==> src/rtl/quiz_buzzer_arbiter.sv <==
// N-team buzzer arbiter: debounced first-press lock-out, timed winner LED, saturating score edit.
// Optional macro BUZZ_REARM_EN: a team must release its buzzer in IDLE before it can win again.
`timescale 1ns/1ps
module quiz_buzzer_arbiter #(
  parameter int N_TEAMS      = 4,
  parameter int SCORE_W      = 4,
  parameter int DEBOUNCE_CYC = 50_000_000,
  parameter int HOLD_CYC     = 300_000_000,
  parameter int REPEAT_CYC   = 25_000_000,
  parameter int CNT_W        = 32,
  localparam int ID_W        = (N_TEAMS > 1) ? $clog2(N_TEAMS) : 1
) (
  input  logic                       clk,
  input  logic                       rst,
  input  logic [N_TEAMS-1:0]         buzz,
  input  logic                       score_on,
  input  logic [N_TEAMS-1:0]         team_sel,
  input  logic                       inc,
  input  logic                       dec,
  output logic [N_TEAMS-1:0]         led,
  output logic                       winner_valid,
  output logic [ID_W-1:0]            winner_id,
  output logic [1:0]                 state,
  output logic [N_TEAMS*SCORE_W-1:0] scores
);

  typedef enum logic [1:0] {
    S_IDLE   = 2'd0,
    S_LOCKED = 2'd1,
    S_SCORE  = 2'd2,
    S_BAD    = 2'd3
  } state_e;

  localparam logic [CNT_W-1:0] DEB_MAX  = CNT_W'(DEBOUNCE_CYC - 1);
  localparam logic [CNT_W-1:0] HOLD_MAX = CNT_W'(HOLD_CYC - 1);
  localparam logic [CNT_W-1:0] REP_MAX  = CNT_W'(REPEAT_CYC - 1);
  localparam logic [CNT_W-1:0] ONE      = CNT_W'(1);

  state_e                     state_q, state_d;
  logic [N_TEAMS-1:0]         led_q, led_d;
  logic                       vld_q, vld_d;
  logic [ID_W-1:0]            wid_q, wid_d;
  logic [N_TEAMS*SCORE_W-1:0] scores_q, scores_d;
  logic [CNT_W-1:0]           cnt_q [N_TEAMS];
  logic [CNT_W-1:0]           cnt_d [N_TEAMS];
  logic [CNT_W-1:0]           hold_q, hold_d, rep_q, rep_d, rep_eff;
  logic [N_TEAMS-1:0]         sel_prev_q;
  logic                       inc_prev_q, dec_prev_q;
  logic [N_TEAMS-1:0]         qual, win_oh, armed;
  logic [ID_W-1:0]            win_idx;
  logic                       edit, edit_chg;

`ifdef BUZZ_REARM_EN
  logic [N_TEAMS-1:0]         armed_q, armed_d;
  assign armed = armed_q;
`else
  assign armed = '1;
`endif

  function automatic logic [SCORE_W-1:0] sat_step(input logic [SCORE_W-1:0] v, input logic up);
    if (up) return (&v) ? v : v + SCORE_W'(1);
    else    return (v == '0) ? v : v - SCORE_W'(1);
  endfunction

  // A change of selection or direction restarts the repeat interval, counting the current cycle.
  assign edit     = $onehot(team_sel) && (inc ^ dec);
  assign edit_chg = (team_sel != sel_prev_q) || (inc != inc_prev_q) || (dec != dec_prev_q);
  assign rep_eff  = edit_chg ? '0 : rep_q;

  always_comb begin
    state_d  = state_q;
    led_d    = led_q;
    vld_d    = vld_q;
    wid_d    = wid_q;
    scores_d = scores_q;
    cnt_d    = cnt_q;
    hold_d   = hold_q;
    rep_d    = rep_q;
    qual     = '0;
    win_oh   = '0;
    win_idx  = '0;
`ifdef BUZZ_REARM_EN
    armed_d  = armed_q;
`endif
    case (state_q)
      S_IDLE: begin
        rep_d = '0;
        if (score_on) begin
          state_d = S_SCORE;
          for (int i = 0; i < N_TEAMS; i++) cnt_d[i] = '0;
        end else begin
          for (int i = 0; i < N_TEAMS; i++) begin
            qual[i] = buzz[i] && armed[i] && (cnt_q[i] == DEB_MAX);
`ifdef BUZZ_REARM_EN
            if (!buzz[i]) armed_d[i] = 1'b1;
`endif
          end
          // Scan high to low so the lowest qualifying index is the one kept.
          for (int i = N_TEAMS - 1; i >= 0; i--) begin
            if (qual[i]) begin
              win_oh    = '0;
              win_oh[i] = 1'b1;
              win_idx   = ID_W'(i);
            end
          end
          if (|qual) begin
            state_d = S_LOCKED;
            led_d   = win_oh;
            vld_d   = 1'b1;
            wid_d   = win_idx;
            hold_d  = '0;
            for (int i = 0; i < N_TEAMS; i++) cnt_d[i] = '0;
`ifdef BUZZ_REARM_EN
            armed_d = '0;
`endif
          end else begin
            for (int i = 0; i < N_TEAMS; i++) begin
              if (!buzz[i])                               cnt_d[i] = '0;
              else if (armed[i] && (cnt_q[i] < DEB_MAX))  cnt_d[i] = cnt_q[i] + ONE;
            end
          end
        end
      end
      S_LOCKED: begin
        if (hold_q == HOLD_MAX) begin
          state_d = S_IDLE;
          led_d   = '0;
          vld_d   = 1'b0;
          hold_d  = '0;
        end else begin
          hold_d = hold_q + ONE;
        end
      end
      S_SCORE: begin
        if (!score_on) begin
          state_d = S_IDLE;
          rep_d   = '0;
        end else if (edit) begin
          if (rep_eff == REP_MAX) begin
            rep_d = '0;
            for (int i = 0; i < N_TEAMS; i++)
              if (team_sel[i]) scores_d[i*SCORE_W +: SCORE_W] = sat_step(scores_q[i*SCORE_W +: SCORE_W], inc);
          end else begin
            rep_d = rep_eff + ONE;
          end
        end else begin
          rep_d = '0;
        end
      end
      default: begin
        state_d = S_IDLE;
        led_d   = '0;
        vld_d   = 1'b0;
        hold_d  = '0;
        rep_d   = '0;
      end
    endcase
  end

  always_ff @(posedge clk) begin
    if (rst) begin
      state_q    <= S_IDLE;
      led_q      <= '0;
      vld_q      <= 1'b0;
      wid_q      <= '0;
      scores_q   <= '0;
      hold_q     <= '0;
      rep_q      <= '0;
      sel_prev_q <= '0;
      inc_prev_q <= 1'b0;
      dec_prev_q <= 1'b0;
      for (int i = 0; i < N_TEAMS; i++) cnt_q[i] <= '0;
`ifdef BUZZ_REARM_EN
      armed_q    <= '1;
`endif
    end else begin
      state_q    <= state_d;
      led_q      <= led_d;
      vld_q      <= vld_d;
      wid_q      <= wid_d;
      scores_q   <= scores_d;
      hold_q     <= hold_d;
      rep_q      <= rep_d;
      sel_prev_q <= team_sel;
      inc_prev_q <= inc;
      dec_prev_q <= dec;
      cnt_q      <= cnt_d;
`ifdef BUZZ_REARM_EN
      armed_q    <= armed_d;
`endif
    end
  end

  assign led          = led_q;
  assign winner_valid = vld_q;
  assign winner_id    = wid_q;
  assign state        = state_q;
  assign scores       = scores_q;

endmodule

==> config.mk <==
export PLATFORM = ihp-sg13g2
export DESIGN_NAME = quiz_buzzer_arbiter
export DESIGN_NICKNAME = d
export VERILOG_FILES = /design/src/rtl/quiz_buzzer_arbiter.sv
export SDC_FILE = /design/constraint.sdc
export NUM_CORES = 1
export LEC_CHECK = 0
export BUFFER_PORTS_ARGS = -buffer_cell sg13g2_buf_2
export CORE_MARGIN = 25
export CORE_UTILIZATION = 50
export CTS_BUF_LIST = sg13g2_buf_16
export DETAILED_ROUTE_END_ITERATION = 8
export PLACE_DENSITY = 0.68
export RECOVER_POWER = 50
export SETUP_SLACK_MARGIN = 0.02
export SYNTH_ARGS = -nofsm -noshare
export SYNTH_HDL_FRONTEND = slang
export SYNTH_SLANG_ARGS = --single-unit
==> constraint.sdc <==
create_clock -name clk -period 4.6 [get_ports clk]
set_clock_uncertainty 0.05 [all_clocks]
set_input_delay 0.46 -clock clk [delete_from_list [all_inputs] [get_ports clk]]
set_output_delay 0.46 -clock clk [all_outputs]
set_load 0.03 [all_outputs]
Word-level counts from Yosys, hierarchy flattened
Cells that the tools add are included.
{"block": "op_classes", "addsub": 17, "n_lt_le_gt_ge": 4, "eq_ne": 29, "mux": 52, "bitwise": 3, "reduce_logical": 29}
{"operator": "$mux 32", "count": 15}
{"operator": "$mux 128", "count": 2}
{"operator": "$add 32x1->32 const B", "count": 6}
{"operator": "$eq 32x26->1 const B", "count": 4}
{"operator": "$lt 32x26->1 const B", "count": 4}
{"operator": "$pmux 32 s3", "count": 1}
{"operator": "$mux 4", "count": 19}
{"operator": "$pmux 32 s2", "count": 1}
{"operator": "$eq 32x25->1 const B", "count": 1}
{"operator": "$eq 32x29->1 const B", "count": 1}
{"operator": "$reduce_and 7->1", "count": 4}
{"operator": "$ne 2x2->1 const B", "count": 12}
{"operator": "$reduce_and 4->1", "count": 5}
{"operator": "$add 4x1->4 const B", "count": 4}
{"operator": "$logic_not 4->1", "count": 4}
{"operator": "$mux 2", "count": 8}
{"operator": "$ne 4x1->1 const B", "count": 4}
{"operator": "$sub 4x1->4 const B", "count": 4}
{"operator": "$pmux 4 s3", "count": 1}
{"operator": "$reduce_and 3->1", "count": 3}
{"operator": "$reduce_and 2->1", "count": 4}
{"operator": "$pmux 2 s3", "count": 1}
{"operator": "$logic_and 1x1->1", "count": 5}
{"operator": "$add 1x1->2", "count": 2}
{"operator": "14 further kinds", "count": 19}
{"block": "word_totals", "regBits": 223, "out_inout_bits": 25, "wordCells": 151}

Longest topological paths before layout
Gate-level depths: netlist of the first run.
{"block": "depth", "word_depth": 9, "depth_mapped": 13}

Least setup slack after synthesis of the first run
Ideal clock, no wire load.
{"block": "synth_path", "path_kind": "input to register", "startpoint": "input inc", "endpoint": "register scores_q[5] (netlist: scores[5])", "setup_ns": 0.124, "t_arrival_ns": 1.875, "t_required_ns": 4.426, "setup_slack_ns": 2.551, "path_stages": 11, "path_buffers": 3, "path_cell_list": "buf_8 -> xor2_1 -> nor4_2 -> nand4_1 -> or3_2 -> buf_8 -> or4_1 -> buf_4 -> nor2_1 -> xnor2_1 -> nor2_1"}
{"block": "synth_between", "elab_chain_len": 6}
{"item": "start: declaration", "line_no": "18", "source": "input logic inc,"}
{"item": "$ne 1x1->1", "line_no": "67", "source": "assign edit_chg = (team_sel != sel_prev_q) || (inc != inc_prev_q) || (dec != dec_prev_q);"}
{"item": "$logic_or 1x1->1 (2 in a row)", "line_no": "67"}
{"item": "$mux 32", "line_no": "68", "source": "assign rep_eff = edit_chg ? '0 : rep_q;"}
{"item": "$eq 32x25->1", "line_no": "139", "source": "if (rep_eff == REP_MAX) begin"}
{"item": "$reduce_and 7->1 (no line)"}
{"item": "end signal: assignment", "line_no": "181", "source": "scores_q <= scores_d;"}
{"item": "end: declaration", "line_no": "43", "source": "logic [N_TEAMS*SCORE_W-1:0] scores_q, scores_d;"}
Several ways; a longest one is shown, not always the timed one.
A chain may end at the register's enable or synchronous reset.

Final worst setup path of the first run
{"block": "layout_path", "startpoint": "register cnt_q[32] (netlist bit)", "endpoint": "register vld_q (netlist: winner_valid)"}
{"block": "layout_between", "elab_chain_len": 5}
{"item": "start: declaration", "line_no": "44", "source": "logic [CNT_W-1:0] cnt_q [N_TEAMS];"}
{"item": "start signal: assignment", "line_no": "187", "source": "cnt_q <= cnt_d;"}
{"item": "$eq 32x26->1", "line_no": "93", "source": "qual[i] = buzz[i] && armed[i] && (cnt_q[i] == DEB_MAX);"}
{"item": "$logic_and 1x1->1", "line_no": "93"}
{"item": "$reduce_or 4->1", "line_no": "106", "source": "if (|qual) begin"}
{"item": "$ne 2x2->1 (no line)"}
{"item": "$reduce_and 4->1 (no line)"}
{"item": "end signal: assignment", "line_no": "179", "source": "vld_q <= vld_d;"}
{"item": "end: declaration", "line_no": "41", "source": "logic vld_q, vld_d;"}
Every way passes these cells.

==> impl_metrics.csv, run 1 <==
group,metric,value,unit
sta,max_clock_freq,0.360,GHz
critical_path,ff2ff_setup_slack,1.82,ns
clock_tree,cts.path.max_buffers,3,
critical_path,cp-end-kind,"register",
route,drt_iter0_markers,383,
grt,antenna_found_initial,0,
grt,first_global_vias,10200,
clock_tree,cts-buffers-inserted,33,
grt,grt_pass1_wl,61700,um
floorplan,floorplan.core_area,45300,sq um
sta,final_critical_path_setup_slack,1.82,ns
critical_path,path_class,"register to register",
clock_tree,clock_sink_count,223,
critical_path,required,4.67,ns
placement,place_inst,1651,
route,drc_violation_count_after_routing,0,
critical_path,worst_r2r_path_depth,10,
critical_path,worst_r2r_endpoint,"winner_valid",
yosys,ys_warn_count,1,
floorplan,die_area,70200,sq um
sta,tns,0,ns
yosys,postSynthRegisterBits,223,
clock_tree,cts_tree,"done",
floorplan,tap-cell-count,0,
grt,grt_start_max_net_pins,9,
grt,gr-total-overflow,0,
route,antenna_violating_nets_post_route,0,
yosys,synthesis.area,23100,sq um
min_path,min_delay_worst_endpoint,"cnt_q[95]",
yosys,synth.avg_cell_area,16.0,sq um
critical_path,critical-path-max-stage-delay,0.49,ns
clock_tree,cts_root_buffer,"buf_16",
clock_tree,post_cts.resized_instances,0,
pwr,pwr_density_cell,169,nW/um^2
clock_tree,postCtsSetupRepairBufs,0,
sta,final.period_utilization,60.5,%
sta,timing.final.hold_violations,0,
critical_path,worst-path-max-fanout,8,
critical_path,cp_slowest_cell,"nor4_1",
yosys,netlist-cell-type-count,38,
sta,count_of_pins_over_their_slew_limit,0,
floorplan,floorplan.io_pins,38,
layout,finish.net_count,1699,
min_path,worst_hold_path.num_cells,1,
sta,timing.final.setup_violations,0,
critical_path,critPathTopFamily,"simple AND/OR/NAND/NOR gates",
job,max-cap-violations,0,
clock_tree,cts.clk_slew.worst_paths,0.02,ns
pwr,power.ir.vdd_worst,4.85,mV
placement,portBuffers,37,
layout,final-instance-count-excl-fill,1685,
critical_path,critical_path_buf_inv_count,2,
sta,timing.max_slew.rel_slack,78.7,%
route,post_drt_wl_per_cell,22.2,um
yosys,post_syn_instances,1445,
critical_path,worst_r2r_startpoint,"cnt_q[32]",
route,drt_pass1_iterations,5,
layout,n_antenna_cell,0,
route,detailroute.via_count,9999,
route,wirelength,37500,um
pwr,leakagePower,1330,nW
floorplan,die-width,265,um
critical_path,cp-start-kind,"register",
floorplan,fp.dieH,265,um
floorplan,floorplan.initialDensity,50.9,%
clock_tree,hold_buffers,0,
yosys,synth.yosys.seq_area_share,47.3,%
min_path,timing.hold.worst.class,"register to register",
placement,dp_hpwl,28500,um
layout,final_area,25600,sq um
clock_tree,cts-htree-levels,2,
yosys,ys.flop_type,"dfrbpq_1",
layout,syn2layout_area_growth,11.0,%
placement,place_ws,2.11,ns
placement,gp_routability_congestion,0.474,
layout,fraction_of_final_layout_cells_sized_beyond_drive_strength_1,3.44,%
sta,tightestPinTransition,0.534,ns
floorplan,placement_rows,56,
sta,rsz_0062_raised_after_global_routing,"no",
grt,gr-usage-all-layers,7.07,%
clock_tree,worstSkewPairLatency,0.25,ns
placement,dpl_cell_area,24200,sq um
critical_path,crit_path_cells,"and4_1 -> nand4_1 -> nor4_1 -> a21oi_2 -> buf_1 -> a21oi_1 -> nor2_1 -> o21ai_1 -> buf_1 -> o21ai_1",
layout,filler_cell_count,2492,
sta,max_fanout_violation_count,0,
route,drt-vias-per-instance,5.93,
min_path,min-delay-start,"cnt_q[95]",
status,status,"complete, no violations",
sta,finalWorstPathRequiredPeriod,2.78,ns
critical_path,arrival,2.85,ns
-- per-stage QoR --
stage / hold slack [ns] / util (%) / total power [mW]
floorplan: 0.204 / - / 2.74
global placement: 0.216 / 53.5 / 2.76
detailed placement: 0.217 / 53.5 / 2.76
CTS: 0.223 / 56.8 / 4.36
global route: 0.228 / 56.6 / 4.45
finish: 0.218 / 56.6 / 4.34
-- state kept, by name, summed over array words and instances (netlist names) --
register      count
dec_prev_q        1
winner_valid      1
led               4
inc_prev_q        1
hold_q           32
cnt_q           128
scores           16
winner_id         2
state             2
sel_prev_q        4
rep_q            32
-- synthesized netlist by cell type, types with 21 or more instances --
library cell  instances  area [sq um]
a21oi_1             106           962
nor4_1               34           370
nand3_1              73           662
buf_1                61           443
buf_2                31           281
xnor2_1              51           740
and2_1               51           463
and4_1               25           363
dfrbpq_1            223         10900
nor2_1              165          1200
xor2_1               61           885
nor3_1               26           236
buf_4                21           305
nor2b_1              25           227
nand2_1              83           602
o21ai_1             102           925
nand4_1              85           925
or3_1                31           394
inv_1                60           327
-- cells in the final DEF (no fill, tap or decap), drive strengths merged, types with 28 or more instances in the layout --
cell type / n
dfrbpq: 223
tiehi: 223
nor2: 167
buf: 142
a21oi: 109
o21ai: 102
nand4: 85
nand2: 85
nand3: 73
inv: 61
xor2: 61
and2: 51
xnor2: 51
nor4: 42
or3: 32
nor3: 29
and4: 28
-- worst register-to-register path: cells and delay by family (launching register included) --
family,cells,stage delay (ns)
AOI/OAI and AO/OA,4,0.75
buffers and inverters,2,0.45
DFF,1,0.22
and+or+nand+nor,4,1.17
-- cells by family (layout without fill, tap and decap cells) --
logic type,after synthesis,after routing,share of synthesized area [%]
buffers and inverters,185,203,7.10
AO/OA/AOI/OAI,235,235,9.67
other,1,223,0.0314
multiplexers,3,3,0.236
XOR/XNOR,112,112,7.04
AND/OR/NAND/NOR,686,686,28.6
flip-flops,223,223,47.3
-- final cells by class --
class | count | area (sq um) | area share (%)
multi-input combinational | 1036 | 10500 | 40.8
clock buffer | 33 | 1500 | 5.84
sequential | 223 | 10900 | 42.6
inverter | 60 | 327 | 1.27
clock inverter | 1 | 5.44 | 0.0212
tie | 223 | 1620 | 6.31
timing repair buffer | 109 | 809 | 3.16
-- metal layers --
layer | track usage (%) | wire length, um
Metal2 | 17.4 | 20600
Metal3 | 11.4 | 16300
Metal5 | 0 | 8
Metal4 | 0.0372 | 609
-- where the power goes --
part | switching [mW] | internal [mW]
clock network | 0.559 | 1.04
logic | 0.0767 | 0.0235
registers | 0.00330 | 2.63
total | 0.639 | 3.70
-- worst max path at each step --
stage | cells past startpoint | slack [ns] | end | from
floorplan | 11 | 2.55 | scores[5] | inc
global placement | 10 | 2.17 | winner_valid | cnt_q[32]
detailed placement | 10 | 2.11 | winner_valid | cnt_q[67]
CTS | 10 | 2.10 | winner_valid | cnt_q[67]
global route | 10 | 1.49 | led[3] | cnt_q[32]
finish | 10 | 1.82 | winner_valid | cnt_q[32]
Note: power is estimated with default switching activity, not from simulation.
==> inputs of run 2 (changes only) <==
Clock period 4.6 ns to 2.8 ns, I/O delays scaled along.
==> run 2 against run 1 <==
  * Maximum frequency grew 15%
  * Sequential share of layout area shrank 0.075 points
  * Flip-flop and latch count is the same
  * Power grew 64%
  * Largest cell class unchanged
  * Clock power grew 64%
==> impl_metrics.csv, run 2 (same netlist as run 1, synthesis figures left out) <==
group,metric,value,unit
status,status,"complete, no violations",
route,drt-vias-per-instance,6.02,
sta,finalWorstPathRequiredPeriod,2.42,ns
critical_path,path_class,"register to register",
placement,gp_routability_congestion,0.470,
critical_path,timing.critical_path.from,"cnt_q[85]",
sta,max_clock_freq,0.414,GHz
route,antenna_violating_nets_post_route,0,
grt,gr-total-overflow,0,
clock_tree,worstSkewPairLatency,0.25,ns
clock_tree,cts-htree-levels,2,
grt,first_global_vias,10300,
route,drc_violation_count_after_routing,0,
grt,grt_start_max_net_pins,9,
pwr,leakagePower,1330,nW
layout,fraction_of_final_layout_cells_sized_beyond_drive_strength_1,3.67,%
sta,final_critical_path_setup_slack,0.383,ns
critical_path,worst-path-max-fanout,8,
clock_tree,clock_sink_count,223,
pwr,total_net_switching_power,1.04,mW
sta,tns,0,ns
floorplan,die-width,265,um
clock_tree,cts-buffers-inserted,33,
min_path,timing.hold.worst.class,"input port to register",
layout,largest_reg_flops,128,
sta,tightestPinTransition,0.533,ns
floorplan,placement_rows,56,
job,max-cap-violations,0,
critical_path,cp-start-kind,"register",
layout,largest-register,"cnt_q",
placement,place_inst,1654,
sta,count_of_pins_over_their_slew_limit,0,
route,post_drt_wl_per_cell,22.7,um
sta,timing.final.setup_violations,0,
critical_path,required,2.87,ns
floorplan,fp.dieH,265,um
layout,final_util,56.7,%
pwr,power.ir.vdd_worst,11.7,mV
sta,timing.final.hold_violations,0,
critical_path,cp-end-kind,"register",
critical_path,worst_r2r_path_depth,11,
layout,most_frequent_cells_in_the_layout,"223 x dfrbpq_1, 223 x tiehi, 166 x nor2_1, 106 x a21oi_1, 102 x o21ai_1",
critical_path,arrival,2.49,ns
floorplan,tap-cell-count,0,
placement,place_ws,0.528,ns
pwr,share_seq_of_total_power,60.8,%
critical_path,crit_path_end,"cnt_q[22]",
pwr,power_switching_share,14.6,%
floorplan,floorplan.initialDensity,50.9,%
floorplan,floorplan.core_area,45300,sq um
clock_tree,cts.path.max_buffers,3,
route,detailroute.via_count,10200,
layout,n_antenna_cell,0,
pwr,p_clk_share,36.9,%
placement,portBuffers,37,
sta,max_fanout_violation_count,0,
placement,dp_hpwl,29200,um
floorplan,floorplan.io_pins,38,
layout,footprint_of_the_multi_input_gates,10500,sq um
critical_path,worst_r2r_endpoint,"cnt_q[22]",
grt,gr-usage-all-layers,7.21,%
layout,final-instance-count-excl-fill,1688,
sta,rsz_0062_raised_after_global_routing,"no",
pwr,power.combinational.fraction,2.3,%
grt,antenna_found_initial,0,
route,drt_pass1_iterations,5,
sta,final.period_utilization,86.3,%
critical_path,worst_r2r_startpoint,"cnt_q[85]",
min_path,min-delay-start,"dec",
route,drt_iter0_markers,408,
clock_tree,cts_root_buffer,"buf_16",
sta,holdWs,0.161,ns
route,wirelength,38400,um
floorplan,die_area,70200,sq um
layout,filler_cell_count,2479,
pwr,pwr_density_cell,277,nW/um^2
grt,grt_pass1_wl,62900,um
clock_tree,postCtsSetupRepairBufs,0,
layout,finish.net_count,1702,
clock_tree,post_cts.resized_instances,0,
sta,timing.max_slew.rel_slack,78.8,%
clock_tree,cts_tree,"done",
critical_path,ff2ff_setup_slack,0.38,ns
layout,syn2layout_area_growth,11.2,%
clock_tree,cts.clk_slew.worst_paths,0.03,ns
clock_tree,hold_buffers,0,
pwr,p_int,6.08,mW
layout,area.sequential,10900,sq um
layout,top_regs,"cnt_q (128), hold_q (32), rep_q (32)",
[run 2: critical path, stage by stage (launching register included)]
cell and delay (ns):
dfrbpq_1 0.22, nand4_1 0.25, or4_1 0.29, nor4_1 0.31, a21oi_2 0.14, buf_1 0.19, nand4_1 0.12, buf_1 0.16
buf_1 0.19, nand4_1 0.17, xor2_1 0.13, nor2_1 0.06
[run 2: how the worst min path moves through the flow]
stage / cells after the start / to / slack, ns
after global placement: 1 / cnt_q[62] / 0.22
after CTS: 2 / dec_prev_q / 0.13
final: 2 / dec_prev_q / 0.16
after floorplan: 1 / cnt_q[95] / 0.20
after detailed placement: 1 / cnt_q[62] / 0.22
after global routing: 2 / dec_prev_q / 0.13
[run 2: through the flow]
step	power, mW	instance area [sq um]
6_report	7.12	25700
5_1_grt	7.30	25700
4_1_cts	7.17	25800
3_5_place_dp	4.53	24300
3_3_place_gp	4.53	24300
2_1_floorplan	4.50	24700
[run 2: final cells by class]
type / count / area share [%]
flip-flops and latches: 223 / 42.5
multi-input cells: 1036 / 40.8
tie cells: 223 / 6.30
clock buffers: 33 / 5.83
repair buffers: 112 / 3.24
inverters: 60 / 1.27
clock inverters: 1 / 0.0212
[run 2: routing by layer]
metal   global-route usage (%)  routed length [um]
Metal2                    18.0               20800
Metal3                    11.5               16700
Metal4                 0.00621                 812
Metal5                       0                  38
[run 2: power by group through the flow]
stage	logic, mW	registers [mW]	clock network [mW]
global route	0.192	4.33	2.78
floorplan	0.136	4.36	0
detailed placement	0.165	4.37	0
CTS	0.165	4.33	2.67
global placement	0.163	4.37	0
finish	0.167	4.33	2.63
